File: config.mk
export PLATFORM = asap7
export DESIGN_NAME = nd_1ton_flat
export DESIGN_NICKNAME = d
export VERILOG_FILES = /design/src/rtl/nd_1ton_if.sv /design/src/rtl/nd_1ton.sv /design/src/flat_wrapper.sv
export SDC_FILE = /design/constraint.sdc
export NUM_CORES = 1
export LEC_CHECK = 0
export ABC_AREA = 1
export BUFFER_PORTS_ARGS = -buffer_cell BUFx2_ASAP7_75t_R
export CAP_MARGIN = 20
export CORE_MARGIN = 1
export CORE_UTILIZATION = 50
export CORNER = WC
export DETAILED_ROUTE_END_ITERATION = 6
export PLACE_DENSITY = 0.85
export SYNTH_ARGS = -nofsm -noshare
export SYNTH_HDL_FRONTEND = slang
export SYNTH_SLANG_ARGS = --single-unit
File: constraint.sdc
# times in ps, capacitances in fF
create_clock -name i_clk -period 1160 [get_ports i_clk]
set_input_delay 232 -clock i_clk [delete_from_list [all_inputs] [get_ports i_clk]]
set_output_delay 232 -clock i_clk [all_outputs]
set_load 0.5 [all_outputs]
File: src/rtl/nd_1ton_if.sv
// Channel bundle for nd_1ton: one four-phase input channel, NUM_OUT four-phase
// output channels and per-output occupancy status.
interface nd_1ton_if #(
   parameter int NUM_OUT = 4,
   parameter int ASZ     = 8,
   parameter int DSZ     = 8,
   parameter int CW      = 3
);
   logic                   ready;
   logic [ASZ-1:0]         rcv0_src;
   logic [ASZ-1:0]         rcv0_dst;
   logic [DSZ-1:0]         rcv0_dat;
   logic                   rcv0_req;
   logic                   rcv0_ack;
   logic [NUM_OUT*ASZ-1:0] snd_src;
   logic [NUM_OUT*ASZ-1:0] snd_dst;
   logic [NUM_OUT*DSZ-1:0] snd_dat;
   logic [NUM_OUT-1:0]     snd_req;
   logic [NUM_OUT-1:0]     snd_ack;
   logic [NUM_OUT*CW-1:0]  occ;

   // The node itself.
   modport slave (
      output ready,
      input  rcv0_src, rcv0_dst, rcv0_dat, rcv0_req,
      output rcv0_ack,
      output snd_src, snd_dst, snd_dat, snd_req,
      input  snd_ack,
      output occ
   );

   // The surrounding network: drives the input channel, consumes the outputs.
   modport master (
      input  ready,
      output rcv0_src, rcv0_dst, rcv0_dat, rcv0_req,
      input  rcv0_ack,
      input  snd_src, snd_dst, snd_dat, snd_req,
      output snd_ack,
      input  occ
   );
endinterface

File: src/rtl/nd_1ton.sv
// One-input, NUM_OUT-output message demultiplexer: routes by destination address
// against ascending bounds into per-output FIFOs, each drained by its own four-phase channel.
`ifndef NS_MESSAGE_FIFO_SIZE
`define NS_MESSAGE_FIFO_SIZE 4
`endif
`ifndef NS_ADDRESS_SIZE
`define NS_ADDRESS_SIZE 8
`endif
`ifndef NS_DATA_SIZE
`define NS_DATA_SIZE 8
`endif

module nd_1ton #(
   parameter int NUM_OUT = 4,
   parameter int BND_1   = 0,
   parameter int BND_2   = 0,
   parameter int BND_3   = 0,
   parameter int FSZ     = `NS_MESSAGE_FIFO_SIZE,
   parameter int ASZ     = `NS_ADDRESS_SIZE,
   parameter int DSZ     = `NS_DATA_SIZE,
   parameter int CW      = $clog2(FSZ) + 1
) (
   input  logic     i_clk,
   input  logic     reset,
   nd_1ton_if.slave bus
);
   localparam int PW = $clog2(FSZ);
   localparam int MW = 2 * ASZ + DSZ;
   localparam logic [ASZ-1:0] BND_1_C = ASZ'(BND_1);
   localparam logic [ASZ-1:0] BND_2_C = ASZ'(BND_2);
   localparam logic [ASZ-1:0] BND_3_C = ASZ'(BND_3);

   typedef enum logic [1:0] {
      ST_IDLE = 2'd0,
      ST_SEND = 2'd1,
      ST_WAIT = 2'd2
   } out_state_e;

   logic                   ready_q;
   logic [1:0]             init_q;
   logic                   ack_q;
   logic [1:0]             idx_s;
   logic                   sel_full_s;
   logic                   accept_s;
   logic [NUM_OUT-1:0]     full_s;
   logic [NUM_OUT-1:0]     push_s;
   logic [MW-1:0]          msg_s;
   logic [NUM_OUT*ASZ-1:0] snd_src_s;
   logic [NUM_OUT*ASZ-1:0] snd_dst_s;
   logic [NUM_OUT*DSZ-1:0] snd_dat_s;
   logic [NUM_OUT-1:0]     snd_req_s;
   logic [NUM_OUT*CW-1:0]  occ_s;

   assign msg_s = {bus.rcv0_src, bus.rcv0_dst, bus.rcv0_dat};

   // Output index = number of enabled bounds at or below the destination.
   always_comb begin
      idx_s = 2'd0;
      if (bus.rcv0_dst >= BND_1_C) idx_s = idx_s + 2'd1;
      else                         idx_s = idx_s;
      if ((NUM_OUT >= 3) && (bus.rcv0_dst >= BND_2_C)) idx_s = idx_s + 2'd1;
      else                                             idx_s = idx_s;
      if ((NUM_OUT >= 4) && (bus.rcv0_dst >= BND_3_C)) idx_s = idx_s + 2'd1;
      else                                             idx_s = idx_s;
   end

   // Full flag of the target FIFO and the one-hot push strobe.
   always_comb begin
      sel_full_s = 1'b0;
      push_s     = {NUM_OUT{1'b0}};
      for (int k = 0; k < NUM_OUT; k++) begin
         if (idx_s == 2'(k)) begin
            sel_full_s = full_s[k];
            push_s[k]  = accept_s;
         end else begin
            push_s[k]  = 1'b0;
         end
      end
   end

   // Full is sampled before any same-cycle pop, so a full FIFO never takes a push.
   assign accept_s = ready_q && bus.rcv0_req && !ack_q && !sel_full_s;

   // Initialisation sequencing and input four-phase acknowledge.
   always_ff @(posedge i_clk) begin
      if (reset) begin
         ready_q <= 1'b0;
         init_q  <= 2'd0;
         ack_q   <= 1'b0;
      end else if (!ready_q) begin
         ack_q <= 1'b0;
         if (init_q == 2'd2) ready_q <= 1'b1;
         else                init_q  <= init_q + 2'd1;
      end else if (accept_s) begin
         ack_q <= 1'b1;
      end else if (ack_q && !bus.rcv0_req) begin
         ack_q <= 1'b0;
      end
   end

   generate
      for (genvar k = 0; k < NUM_OUT; k++) begin : g_out
         logic [MW-1:0] mem_q [FSZ];
         logic [PW-1:0] head_q;
         logic [PW-1:0] tail_q;
         logic [CW-1:0] cnt_q;
         logic [MW-1:0] out_q;
         logic          req_q;
         logic          pop_s;
         out_state_e    state_q;

         assign full_s[k] = (cnt_q == CW'(FSZ));
         assign pop_s     = (state_q == ST_IDLE) && (cnt_q != {CW{1'b0}});

         // FIFO storage write port.
         always_ff @(posedge i_clk) begin
            if (push_s[k]) mem_q[head_q] <= msg_s;
         end

         // FIFO pointers/count and output channel state machine; held clear until ready.
         always_ff @(posedge i_clk) begin
            if (reset || !ready_q) begin
               head_q  <= {PW{1'b0}};
               tail_q  <= {PW{1'b0}};
               cnt_q   <= {CW{1'b0}};
               out_q   <= {MW{1'b0}};
               req_q   <= 1'b0;
               state_q <= ST_IDLE;
            end else begin
               if (push_s[k]) head_q <= head_q + PW'(1);
               if (pop_s)     tail_q <= tail_q + PW'(1);
               cnt_q <= cnt_q + CW'(push_s[k]) - CW'(pop_s);
               case (state_q)
                  ST_IDLE: begin
                     if (pop_s) begin
                        out_q   <= mem_q[tail_q];
                        req_q   <= 1'b1;
                        state_q <= ST_SEND;
                     end
                  end
                  ST_SEND: begin
                     if (bus.snd_ack[k]) begin
                        req_q   <= 1'b0;
                        state_q <= ST_WAIT;
                     end
                  end
                  ST_WAIT: begin
                     if (!bus.snd_ack[k]) state_q <= ST_IDLE;
                  end
                  default: begin
                     req_q   <= 1'b0;
                     state_q <= ST_IDLE;
                  end
               endcase
            end
         end

         assign snd_src_s[k*ASZ +: ASZ] = out_q[MW-1 -: ASZ];
         assign snd_dst_s[k*ASZ +: ASZ] = out_q[DSZ +: ASZ];
         assign snd_dat_s[k*DSZ +: DSZ] = out_q[DSZ-1:0];
         assign snd_req_s[k]            = req_q;
         assign occ_s[k*CW +: CW]       = cnt_q;
      end
   endgenerate

   assign bus.ready    = ready_q;
   assign bus.rcv0_ack = ack_q;
   assign bus.snd_src  = snd_src_s;
   assign bus.snd_dst  = snd_dst_s;
   assign bus.snd_dat  = snd_dat_s;
   assign bus.snd_req  = snd_req_s;
   assign bus.occ      = occ_s;
endmodule

File: src/flat_wrapper.sv
// flat-port wrapper written by rule: the top's interface ports become plain ports
module nd_1ton_flat 
#(
   parameter int NUM_OUT = 4,
   parameter int BND_1   = 0,
   parameter int BND_2   = 0,
   parameter int BND_3   = 0,
   parameter int FSZ     = `NS_MESSAGE_FIFO_SIZE,
   parameter int ASZ     = `NS_ADDRESS_SIZE,
   parameter int DSZ     = `NS_DATA_SIZE,
   parameter int CW      = $clog2(FSZ) + 1
)
  (i_clk, reset, bus_ready, bus_rcv0_src, bus_rcv0_dst, bus_rcv0_dat, bus_rcv0_req, bus_rcv0_ack, bus_snd_src, bus_snd_dst, bus_snd_dat, bus_snd_req, bus_snd_ack, bus_occ);
  nd_1ton_if #(.NUM_OUT(NUM_OUT), .ASZ(ASZ), .DSZ(DSZ), .CW(CW)) bus_i ();
  input  logic i_clk;
  input  logic reset;
  output wire logic [$bits(bus_i.ready)-1:0] bus_ready;
  input wire logic [$bits(bus_i.rcv0_src)-1:0] bus_rcv0_src;
  input wire logic [$bits(bus_i.rcv0_dst)-1:0] bus_rcv0_dst;
  input wire logic [$bits(bus_i.rcv0_dat)-1:0] bus_rcv0_dat;
  input wire logic [$bits(bus_i.rcv0_req)-1:0] bus_rcv0_req;
  output wire logic [$bits(bus_i.rcv0_ack)-1:0] bus_rcv0_ack;
  output wire logic [$bits(bus_i.snd_src)-1:0] bus_snd_src;
  output wire logic [$bits(bus_i.snd_dst)-1:0] bus_snd_dst;
  output wire logic [$bits(bus_i.snd_dat)-1:0] bus_snd_dat;
  output wire logic [$bits(bus_i.snd_req)-1:0] bus_snd_req;
  input wire logic [$bits(bus_i.snd_ack)-1:0] bus_snd_ack;
  output wire logic [$bits(bus_i.occ)-1:0] bus_occ;
  assign bus_ready = bus_i.ready;
  assign bus_i.rcv0_src = bus_rcv0_src;
  assign bus_i.rcv0_dst = bus_rcv0_dst;
  assign bus_i.rcv0_dat = bus_rcv0_dat;
  assign bus_i.rcv0_req = bus_rcv0_req;
  assign bus_rcv0_ack = bus_i.rcv0_ack;
  assign bus_snd_src = bus_i.snd_src;
  assign bus_snd_dst = bus_i.snd_dst;
  assign bus_snd_dat = bus_i.snd_dat;
  assign bus_snd_req = bus_i.snd_req;
  assign bus_i.snd_ack = bus_snd_ack;
  assign bus_occ = bus_i.occ;
  nd_1ton #(.NUM_OUT(NUM_OUT), .BND_1(BND_1), .BND_2(BND_2), .BND_3(BND_3), .FSZ(FSZ), .ASZ(ASZ), .DSZ(DSZ), .CW(CW)) u_core (.i_clk(i_clk), .reset(reset), .bus(bus_i));
endmodule
==> flow_summary.ini, run 1 <==
[clock_tree]
hold_buffers = 0
h-tree-depth = 4
cts_made_buffers = 17
cts_setup_buffers = 0
cts-root-buf = BUFx4
clock_latency_ps = 124
clkTransAtPathRegs_ps = 23
cts-resized-gates = 0
cts_buffer_depth = 2
cts_sinks = 152
cts_tree = built

[power_and_ir_drop]
power.leakage_nw = 1540
power_density_mw_per_mm2 = 3020
power_mw = 0.357
vdd_drop_max_mv = 1.15

[synth]
synth_ff_type = DFFHQNx1
synth_area_sq_um = 110
synth_warnings = 4
synthAdderAreaFrac_pct = 0.186
synth_comb_area_leader = compound AO/OA/AOI/OAI gates
synthXorXnorAreaFrac_pct = 0.146
synth_cells = 899
ys_async_sr_fraction_pct = 0
ys_seq_area_share_pct = 40.4
ys_seq_elements = 152
synth_compound_area_share_pct = 30.6
synthSimpleGateAreaFrac_pct = 12.9
postSynthAreaPerCell_sq_um = 0.122
yosysUniqueCellTypes = 33

[critical_path]
crit_path_end_kind = flop
criticalPathCategory = flop to flop
arrival_ps = 673
start_kind = flop
path_max_fanout = 28
required_ps = 1273

[routing]
drt_iter0_drc = 95
vias = 7030
antenna_left = 0
dr.pass1.iters = 4
wl_um = 1940
post_drt_via_cell_ratio = 6.61
drc_errors = 0
wl_per_cell_um = 1.82

[sta]
setup_viol = 0
rsz0062_at_grt = false
finalSetupTns_ps = 0
final.min_clock_period_ps = 560
worst_slew_margin_rel_pct = 8.32
hold_viol = 0
worstMarginPinSlew_ps = 293
finalCritPeriodShare_pct = 48.2
max_freq_ghz = 1.79
finalMaxSlewViolations = 0
fin_worst_skew_ps = 7.45

[min_path]
worstHoldPathType = flop to flop

[layout]
nNetsFinal = 975
instances_no_fill = 1064
seq_area_sq_um = 44.4
multi_input_area_sq_um = 48.1
fillers = 1091
syn2layout_area_growth_pct = 7.87
drive_gt1_share_pct = 24.8
antenna_cells = 0

[floorplanning]
fp.dieH_um = 16.8
initial_utilization_pct = 51.0
die_w_um = 16.8
io_pins = 145
dieArea_sq_um = 283
core_sq_um = 215
rows = 54

[placed_design]
place_congestion = 0.522
dpl.hpwl_um = 1300
dpl.cell_count = 1032
port_buffers = 72

[job]
maxCapViolations = 0

[global_route]
grt_pass1_wl_um = 3090
grt_max_degree = 41
grt-ovfl-total = 0
grt_usage_pct = 8.40
grt_pass1_vias = 6576

[status]
outcome = finished clean
[critical path, stage by stage (launching register included)]
cell,delay (ps)
DFFHQNx1,127
NAND2x2,35
NOR2x2,27
NOR2x2,47
NAND2x2,87
BUFx2,133
NOR2x1,40
AO21x1,40
[logic make-up (layout without fill, tap and decap cells)]
logic type,count (synthesis),after routing
flip-flops,152,152
other,1,72
buffers and inverters,276,262
XOR/XNOR,1,1
AND/OR/NAND/NOR,152,152
adder cells (fa/ha/maj),1,1
AO/OA/AOI/OAI,316,316
[sequential cells by signal, indices dropped and copies added (netlist names)]
| register | cells |
|---|---|
| u_core.bus.ready | 1 |
| u_core.g_out.mem_q | 96 |
| u_core.g_out.req_q | 4 |
| u_core.g_out.tail_q | 2 |
| u_core.g_out.cnt_q | 12 |
| u_core.g_out.head_q | 2 |
| u_core.g_out.out_q | 24 |
| u_core.init_q | 2 |
| u_core.bus.rcv0_ack | 1 |
| u_core.g_out.state_q | 8 |
[Yosys cell counts (11+ instances only)]
cell type    n  area share (%)
NAND2x1     67             5.3
BUFx2      100             6.6
DFFHQNx1   152              40
AOI21x1     35             3.7
NOR2x1      31             2.5
OA21x2      85             7.9
OAI21x1    110              12
AO21x1      81             6.5
INVx1      147             5.9
BUFx3       11            0.88
AND2x2      21             1.7
[cell usage in the layout, fill, tap and decap left out, types with 21 or more instances in the layout]
| master | instances |
|---|---|
| TIELOx1 | 72 |
| BUFx10 | 24 |
| BUFx2 | 80 |
| OA21x2 | 85 |
| AOI21x1 | 35 |
| OAI21x1 | 110 |
| NAND2x1 | 67 |
| DFFHQNx1 | 150 |
| AND2x2 | 21 |
| INVx1 | 145 |
| AO21x1 | 81 |
| NOR2x1 | 31 |
[through the flow]
| stage | hold slack [ps] | util (%) | cell area, sq um | worst slack (ps) |
|---|---|---|---|---|
| 2_1_floorplan | 81.5 | - | 113 | 642 |
| 3_3_place_gp | 85.6 | 51.8 | 111 | 497 |
| 6_report | 88.0 | 55.0 | 118 | 600 |
| 4_1_cts | 87.7 | 55.0 | 118 | 600 |
| 3_5_place_dp | 87.5 | 51.8 | 111 | 491 |
| 5_1_grt | 91.7 | 55.0 | 118 | 575 |
[where the power goes]
part / switching [mW] / internal [mW] / leakage [nW]
combinational: 0.0332 / 0.0290 / 975
sequential: 0.00399 / 0.144 / 420
clock: 0.0471 / 0.0988 / 148
[path summary, 6_finish.rpt]
kind,from,endpoint,slack [ps],cells past startpoint
setup reg to reg,u_core.g_out[3].cnt_q[1],u_core.g_out[3].mem_q[2][10],600,7
hold / removal,u_core.g_out[0].cnt_q[2],u_core.g_out[0].cnt_q[2],88,1
setup / recovery,u_core.g_out[3].cnt_q[1],u_core.g_out[3].mem_q[2][10],600,7
hold reg to reg,u_core.g_out[0].cnt_q[2],u_core.g_out[0].cnt_q[2],88,1
[final cells by class]
class,count,area share [%]
clock buffers,30,5.80
clock inverters,2,0.148
inverters,150,5.64
multi-input cells,470,40.6
flip-flops and latches,152,37.5
well taps,108,2.66
tie cells,72,2.66
repair buffers,80,4.93
[per-layer routing]
layer,global-route usage [%],wire [um],up-vias
M1,-,-,2797
M2,18.6,743,3738
M3,16.6,918,393
M4,2.93,199,102
M5,2.95,77,0
M6,0,0,0
M7,0,0,-
Power figures use the tool's default switching activity.
==> inputs of run 2 (changes only) <==
Clock period 1160 ps to 587 ps, I/O delays scaled along.
==> flow_summary.ini, run 2 (same netlist as run 1, synthesis figures left out) <==
[clock_tree]
cts-resized-gates = 0
clkTransAtPathRegs_ps = 23
cts_buffer_depth = 2
h-tree-depth = 4
cts-root-buf = BUFx4
cts_tree = built
hold_buffers = 0
cts_made_buffers = 17
clock_latency_ps = 124
cts_setup_buffers = 0
cts_sinks = 152

[global_route]
grt_usage_pct = 8.37
grt_pass1_wl_um = 3090
grt_max_degree = 68
grt_pass1_vias = 6618
grt-ovfl-total = 0

[routing]
antenna_left = 0
post_drt_via_cell_ratio = 6.57
drc_errors = 0
vias = 7026
drt_iter0_drc = 108
wl_um = 1910
dr.pass1.iters = 3
wl_per_cell_um = 1.78

[placed_design]
dpl.hpwl_um = 1250
port_buffers = 72
place_congestion = 0.529

[sta]
finalCritPeriodShare_pct = 78.6
final.min_clock_period_ps = 461
rsz0062_at_grt = false
finalSetupTns_ps = 0
worst_slew_margin_rel_pct = 25.7
setup_viol = 0
fin_worst_skew_ps = 7.93
worstMarginPinSlew_ps = 238
max_freq_ghz = 2.17
hold_viol = 0
finalMaxSlewViolations = 0

[power_and_ir_drop]
vdd_drop_max_mv = 2.17
seqPwrFrac_pct = 42.3
power_mw = 0.689
power.leakage_nw = 1550
switchingPower_mw = 0.171
pwr-share-comb_pct = 18.0
p_int_mw = 0.516
power_density_mw_per_mm2 = 5800
swShare_pct = 24.9
p_clk_share_pct = 39.6

[layout]
final_common_cell = DFFHQNx1
syn2layout_area_growth_pct = 8.39
layout_common_cells = DFFHQNx1, INVx1, OAI21x1, OA21x2
antenna_cells = 0
fillers = 1062
largest_register_ff_count = 96
top_regs = u_core.g_out.mem_q (96), u_core.g_out.out_q (24), u_core.g_out.cnt_q (12)
top_register = u_core.g_out.mem_q
utilization_pct = 55.3
drive_gt1_share_pct = 25.2
nNetsFinal = 980

[floorplanning]
dieArea_sq_um = 283
fp.dieH_um = 16.8
core_sq_um = 215
initial_utilization_pct = 51.0
rows = 54
io_pins = 145
die_w_um = 16.8

[status]
outcome = finished clean

[critical_path]
critPathBufInv = 1
crit_path_top_delay_cell = DFFHQNx1
required_ps = 704
crit_chain = NAND2x2 > NOR2x2 > NOR2x2 > NAND2x2 > BUFx3 > NOR2x1 > AO21x1
crit_path_end_kind = flop
criticalPathCategory = flop to flop
start_kind = flop
arrival_ps = 578
cpPeakStageDelay_ps = 126
path_max_fanout = 16
path_delay_family = simple AND/OR/NAND/NOR gates

[job]
maxCapViolations = 0

[min_path]
worstHoldPathType = input pin to flop
## run 2: cell count changes in the layout (fill, tap and decap cells not counted), sizes merged
cell	previous run	this run
CKINVDC	0	2
INV	152	155
## run 2: power groups by stage
stage               logic, mW  clock network, mW  registers, mW
finish                  0.124              0.273          0.292
global route            0.133              0.283          0.293
CTS                     0.124              0.276          0.292
detailed placement      0.124                  0          0.300
global placement        0.123                  0          0.300
floorplan               0.120                  0          0.300
## run 2: final cells by class
cell class / instances / area (sq um) / area share [%]
timing repair buffer: 85 / 6.42 / 5.40
clock buffer: 25 / 5.95 / 5.00
inverter: 150 / 6.68 / 5.62
clock inverter: 7 / 1.08 / 0.908
multi-input combinational: 470 / 48.1 / 40.5
tie: 72 / 3.15 / 2.65
tap: 108 / 3.15 / 2.65
sequential: 152 / 44.4 / 37.3
## run 2: metal layers
| metal | wire, um | global-route usage (%) | part of all wire [%] |
|---|---|---|---|
| M3 | 875 | 15.8 | 46 |
| M6 | 0 | 0 | 0 |
| M7 | 0 | 0 | 0 |
| M2 | 730 | 19.5 | 38 |
| M4 | 212 | 2.84 | 11 |
| M5 | 88 | 2.97 | 4.6 |
## run 2: worst paths after layout
check                                 from                           end  slack, ps  depth (start not counted)
setup / recovery  u_core.g_out[3].cnt_q[1]  u_core.g_out[3].mem_q[2][16]        126                          7
hold / removal              bus_snd_ack[0]    u_core.g_out[0].state_q[1]         22                          2
setup reg to reg  u_core.g_out[3].cnt_q[1]  u_core.g_out[3].mem_q[2][16]        126                          7
hold reg to reg   u_core.g_out[0].cnt_q[2]      u_core.g_out[0].cnt_q[2]         87                          1
## run 2: through the flow
| stage | setup slack, ps | area, sq um | std cells | hold slack, ps |
|---|---|---|---|---|
| finish | 126 | 119 | 1069 | 22.1 |
| floorplan | 140 | 113 | 970 | 81.5 |
| detailed placement | 127 | 112 | 1037 | 87.2 |
| global route | 110 | 119 | 1069 | 15.5 |
| CTS | 126 | 119 | 1069 | 18.0 |
| global placement | 135 | 112 | 1037 | 85.8 |
==> inputs of run 3 (changes only) <==
Settings changed: ABC_AREA 1 to 0.
Clock period 587 ps to 430 ps, I/O delays scaled along.
==> flow_summary.ini, run 3 <==
[status]
outcome = complete, but fails checks
violations = setup timing

[floorplanning]
dieArea_sq_um = 278
io_pins = 145
rows = 54
core_sq_um = 213
fp.dieH_um = 16.7
die_w_um = 16.7
initial_utilization_pct = 50.4

[clock_tree]
cts_buffer_depth = 2
cts-root-buf = BUFx4
h-tree-depth = 4
clock_latency_ps = 124
cts_made_buffers = 17
cts_tree = built
cts_sinks = 152
clkTransAtPathRegs_ps = 24

[layout]
top_regs = u_core.g_out.mem_q (96), u_core.g_out.out_q (24), u_core.g_out.cnt_q (12)
stdcell_area_sq_um = 115
layout_common_cells = DFFHQNx1, BUFx2, INVx1, AO21x2, OA211x2
largest_register_ff_count = 96
syn2layout_area_growth_pct = 6.81
instances_no_fill = 1027
nNetsFinal = 938
final_common_cell = DFFHQNx1
drive_gt1_share_pct = 39.4
top_register = u_core.g_out.mem_q
seq_area_sq_um = 44.4
multi_input_area_sq_um = 43.0
antenna_cells = 0
fillers = 1096

[sta]
max_freq_ghz = 2.31
finalSetupTns_ps = -3.42
final.min_clock_period_ps = 433
hold_ws_ps = 6.93
worstMarginPinSlew_ps = 139
finalMaxSlewViolations = 0
hold_viol = 0
setup_viol = 1
finalCritPeriodShare_pct = 101
rsz0062_at_grt = true
worst_slew_margin_rel_pct = 56.5
fin_worst_skew_ps = 8.33
setup_ws_ps = -3.42

[routing]
dr.pass1.iters = 5
antenna_left = 0
post_drt_via_cell_ratio = 6.58
drc_errors = 0
wl_m3_um = 824
wl_um = 1810
wl_m2_um = 710
drt_iter0_drc = 222
wl_m4_um = 200
vias = 6761
wl_per_cell_um = 1.76

[critical_path]
required_ps = 538
path_max_fanout = 3
criticalPathCategory = flop to flop
arrival_ps = 542
crit_path_end_kind = flop
start_kind = flop

[synth]
synth_top_area_share_pct = 41.2
postSynthAreaPerCell_sq_um = 0.128
synth_largest_area_cell = DFFHQNx1
synth_warnings = 4
ys_seq_elements = 152
synth_most_common_cell = DFFHQNx1
yosys-top-cells-area = DFFHQNx1, OA211x2, AO21x2, BUFx2, NOR2x1
synth_ff_type = DFFHQNx1
ys_async_sr_fraction_pct = 0
synth_area_sq_um = 108
synth_cells = 841
yosysUniqueCellTypes = 29
ys_seq_area_share_pct = 41.2
synth_common_cells = DFFHQNx1, INVx1, BUFx2

[power_and_ir_drop]
seqPwrFrac_pct = 46.3
pwr-share-comb_pct = 15.7
power_mw = 0.889
power.leakage_nw = 1570
switchingPower_mw = 0.200
p_clk_share_pct = 38.0
vdd_drop_max_mv = 2.54
power_density_mw_per_mm2 = 7740
p_int_mw = 0.687
swShare_pct = 22.5

[min_path]
worstHoldPathType = input pin to flop

[global_route]
grt_pass1_vias = 6212
grt_usage_pct = 7.82
grt-ovfl-total = 0
grt_max_degree = 36
grt_pass1_wl_um = 2880

[placed_design]
dpl.cell_count = 977
place_area_sq_um = 107
dpl.hpwl_um = 1280
place_congestion = 0.532
port_buffers = 72

[job]
maxCapViolations = 0
==> run 3: cell types whose count changed after synthesis, sizes merged, moves of 27 or more <==
cell   change
AO21      +27
AOI21     -31
INV       -43
NOR2      +43
OA21      -76
OA211     +76
OAI21    -109
==> run 3: final cells by class <==
type                            instances  share of cell area (%)
Multi-Input combinational cell        429                    37.5
Tap cell                              108                    2.74
Clock buffer                           25                    4.70
Sequential cell                       152                    38.6
Inverter                              107                    4.10
Timing Repair Buffer                  127                    9.15
Clock inverter                          7                   0.470
Tie cell                               72                    2.74
==> run 3: cell families (layout without fill, tap and decap cells) <==
group | count (synthesis) | count (layout) | share of synthesized area, %
buf+inv | 259 | 266 | 18.7
xor+xnor | 13 | 13 | 1.94
compound gates | 200 | 200 | 19.8
flops | 152 | 152 | 41.2
simple gates | 215 | 215 | 18.1
fa+ha+maj | 1 | 1 | 0.190
other cells | 1 | 72 | 0.0407
==> run 3: repair_timing <==
item | in CTS | in global routing
gates cloned | 0 | 1
endpoints found under the hold margin | 13 | 7
hold buffers | 9 | 4
resized for setup | 3 | 17
endpoints found under the setup margin | 81 | 74
pin swaps | 3 | 0
setup buffers | 0 | 4
==> run 3: worst max-delay path, stage by stage, from the launching register on <==
cell and delay (ps):
DFFHQNx1 84, AND2x4 41, BUFx3 28, AOI21x1 22, XNOR2x2 43, NOR2x1 23, FAx1 42, XNOR2x2 63
XNOR2x2 43, AND2x2 28
==> run 3: metrics by stage <==
step,setup WS [ps],utilization (%)
2_1_floorplan,-80.7,-
3_3_place_gp,-34.4,50.1
3_5_place_dp,-35.5,50.1
4_1_cts,-4.64,53.2
5_1_grt,-16.9,53.8
6_report,-3.42,53.8
==> run 3: power groups by stage <==
stage	Clock (mW)	Sequential [mW]	Combinational (mW)
after floorplan	0	0.420	0.134
after global placement	0	0.422	0.132
after detailed placement	0	0.422	0.135
after CTS	0.340	0.411	0.136
after global routing	0.351	0.413	0.147
final	0.338	0.411	0.140
==> run 3: worst paths after layout <==
check | end | slack (ps) | from | depth (start not counted)
worst max-delay path | u_core.g_out[3].cnt_q[2] | -3 | u_core.g_out[3].cnt_q[0] | 9
worst min-delay path | u_core.g_out[3].mem_q[1][5] | 7 | bus_rcv0_dat[5] | 2
worst min register to register | u_core.g_out[3].mem_q[3][23] | 98 | u_core.g_out[3].mem_q[3][23] | 2
worst max register to register | u_core.g_out[3].cnt_q[2] | -3 | u_core.g_out[3].cnt_q[0] | 9
==> run 3: metal layers <==
metal	track usage [%]	share of wire, %
M7	0	0
M6	0	0
M5	2.72	3.9
M4	3.18	11
M3	14.6	46
M2	18.0	39
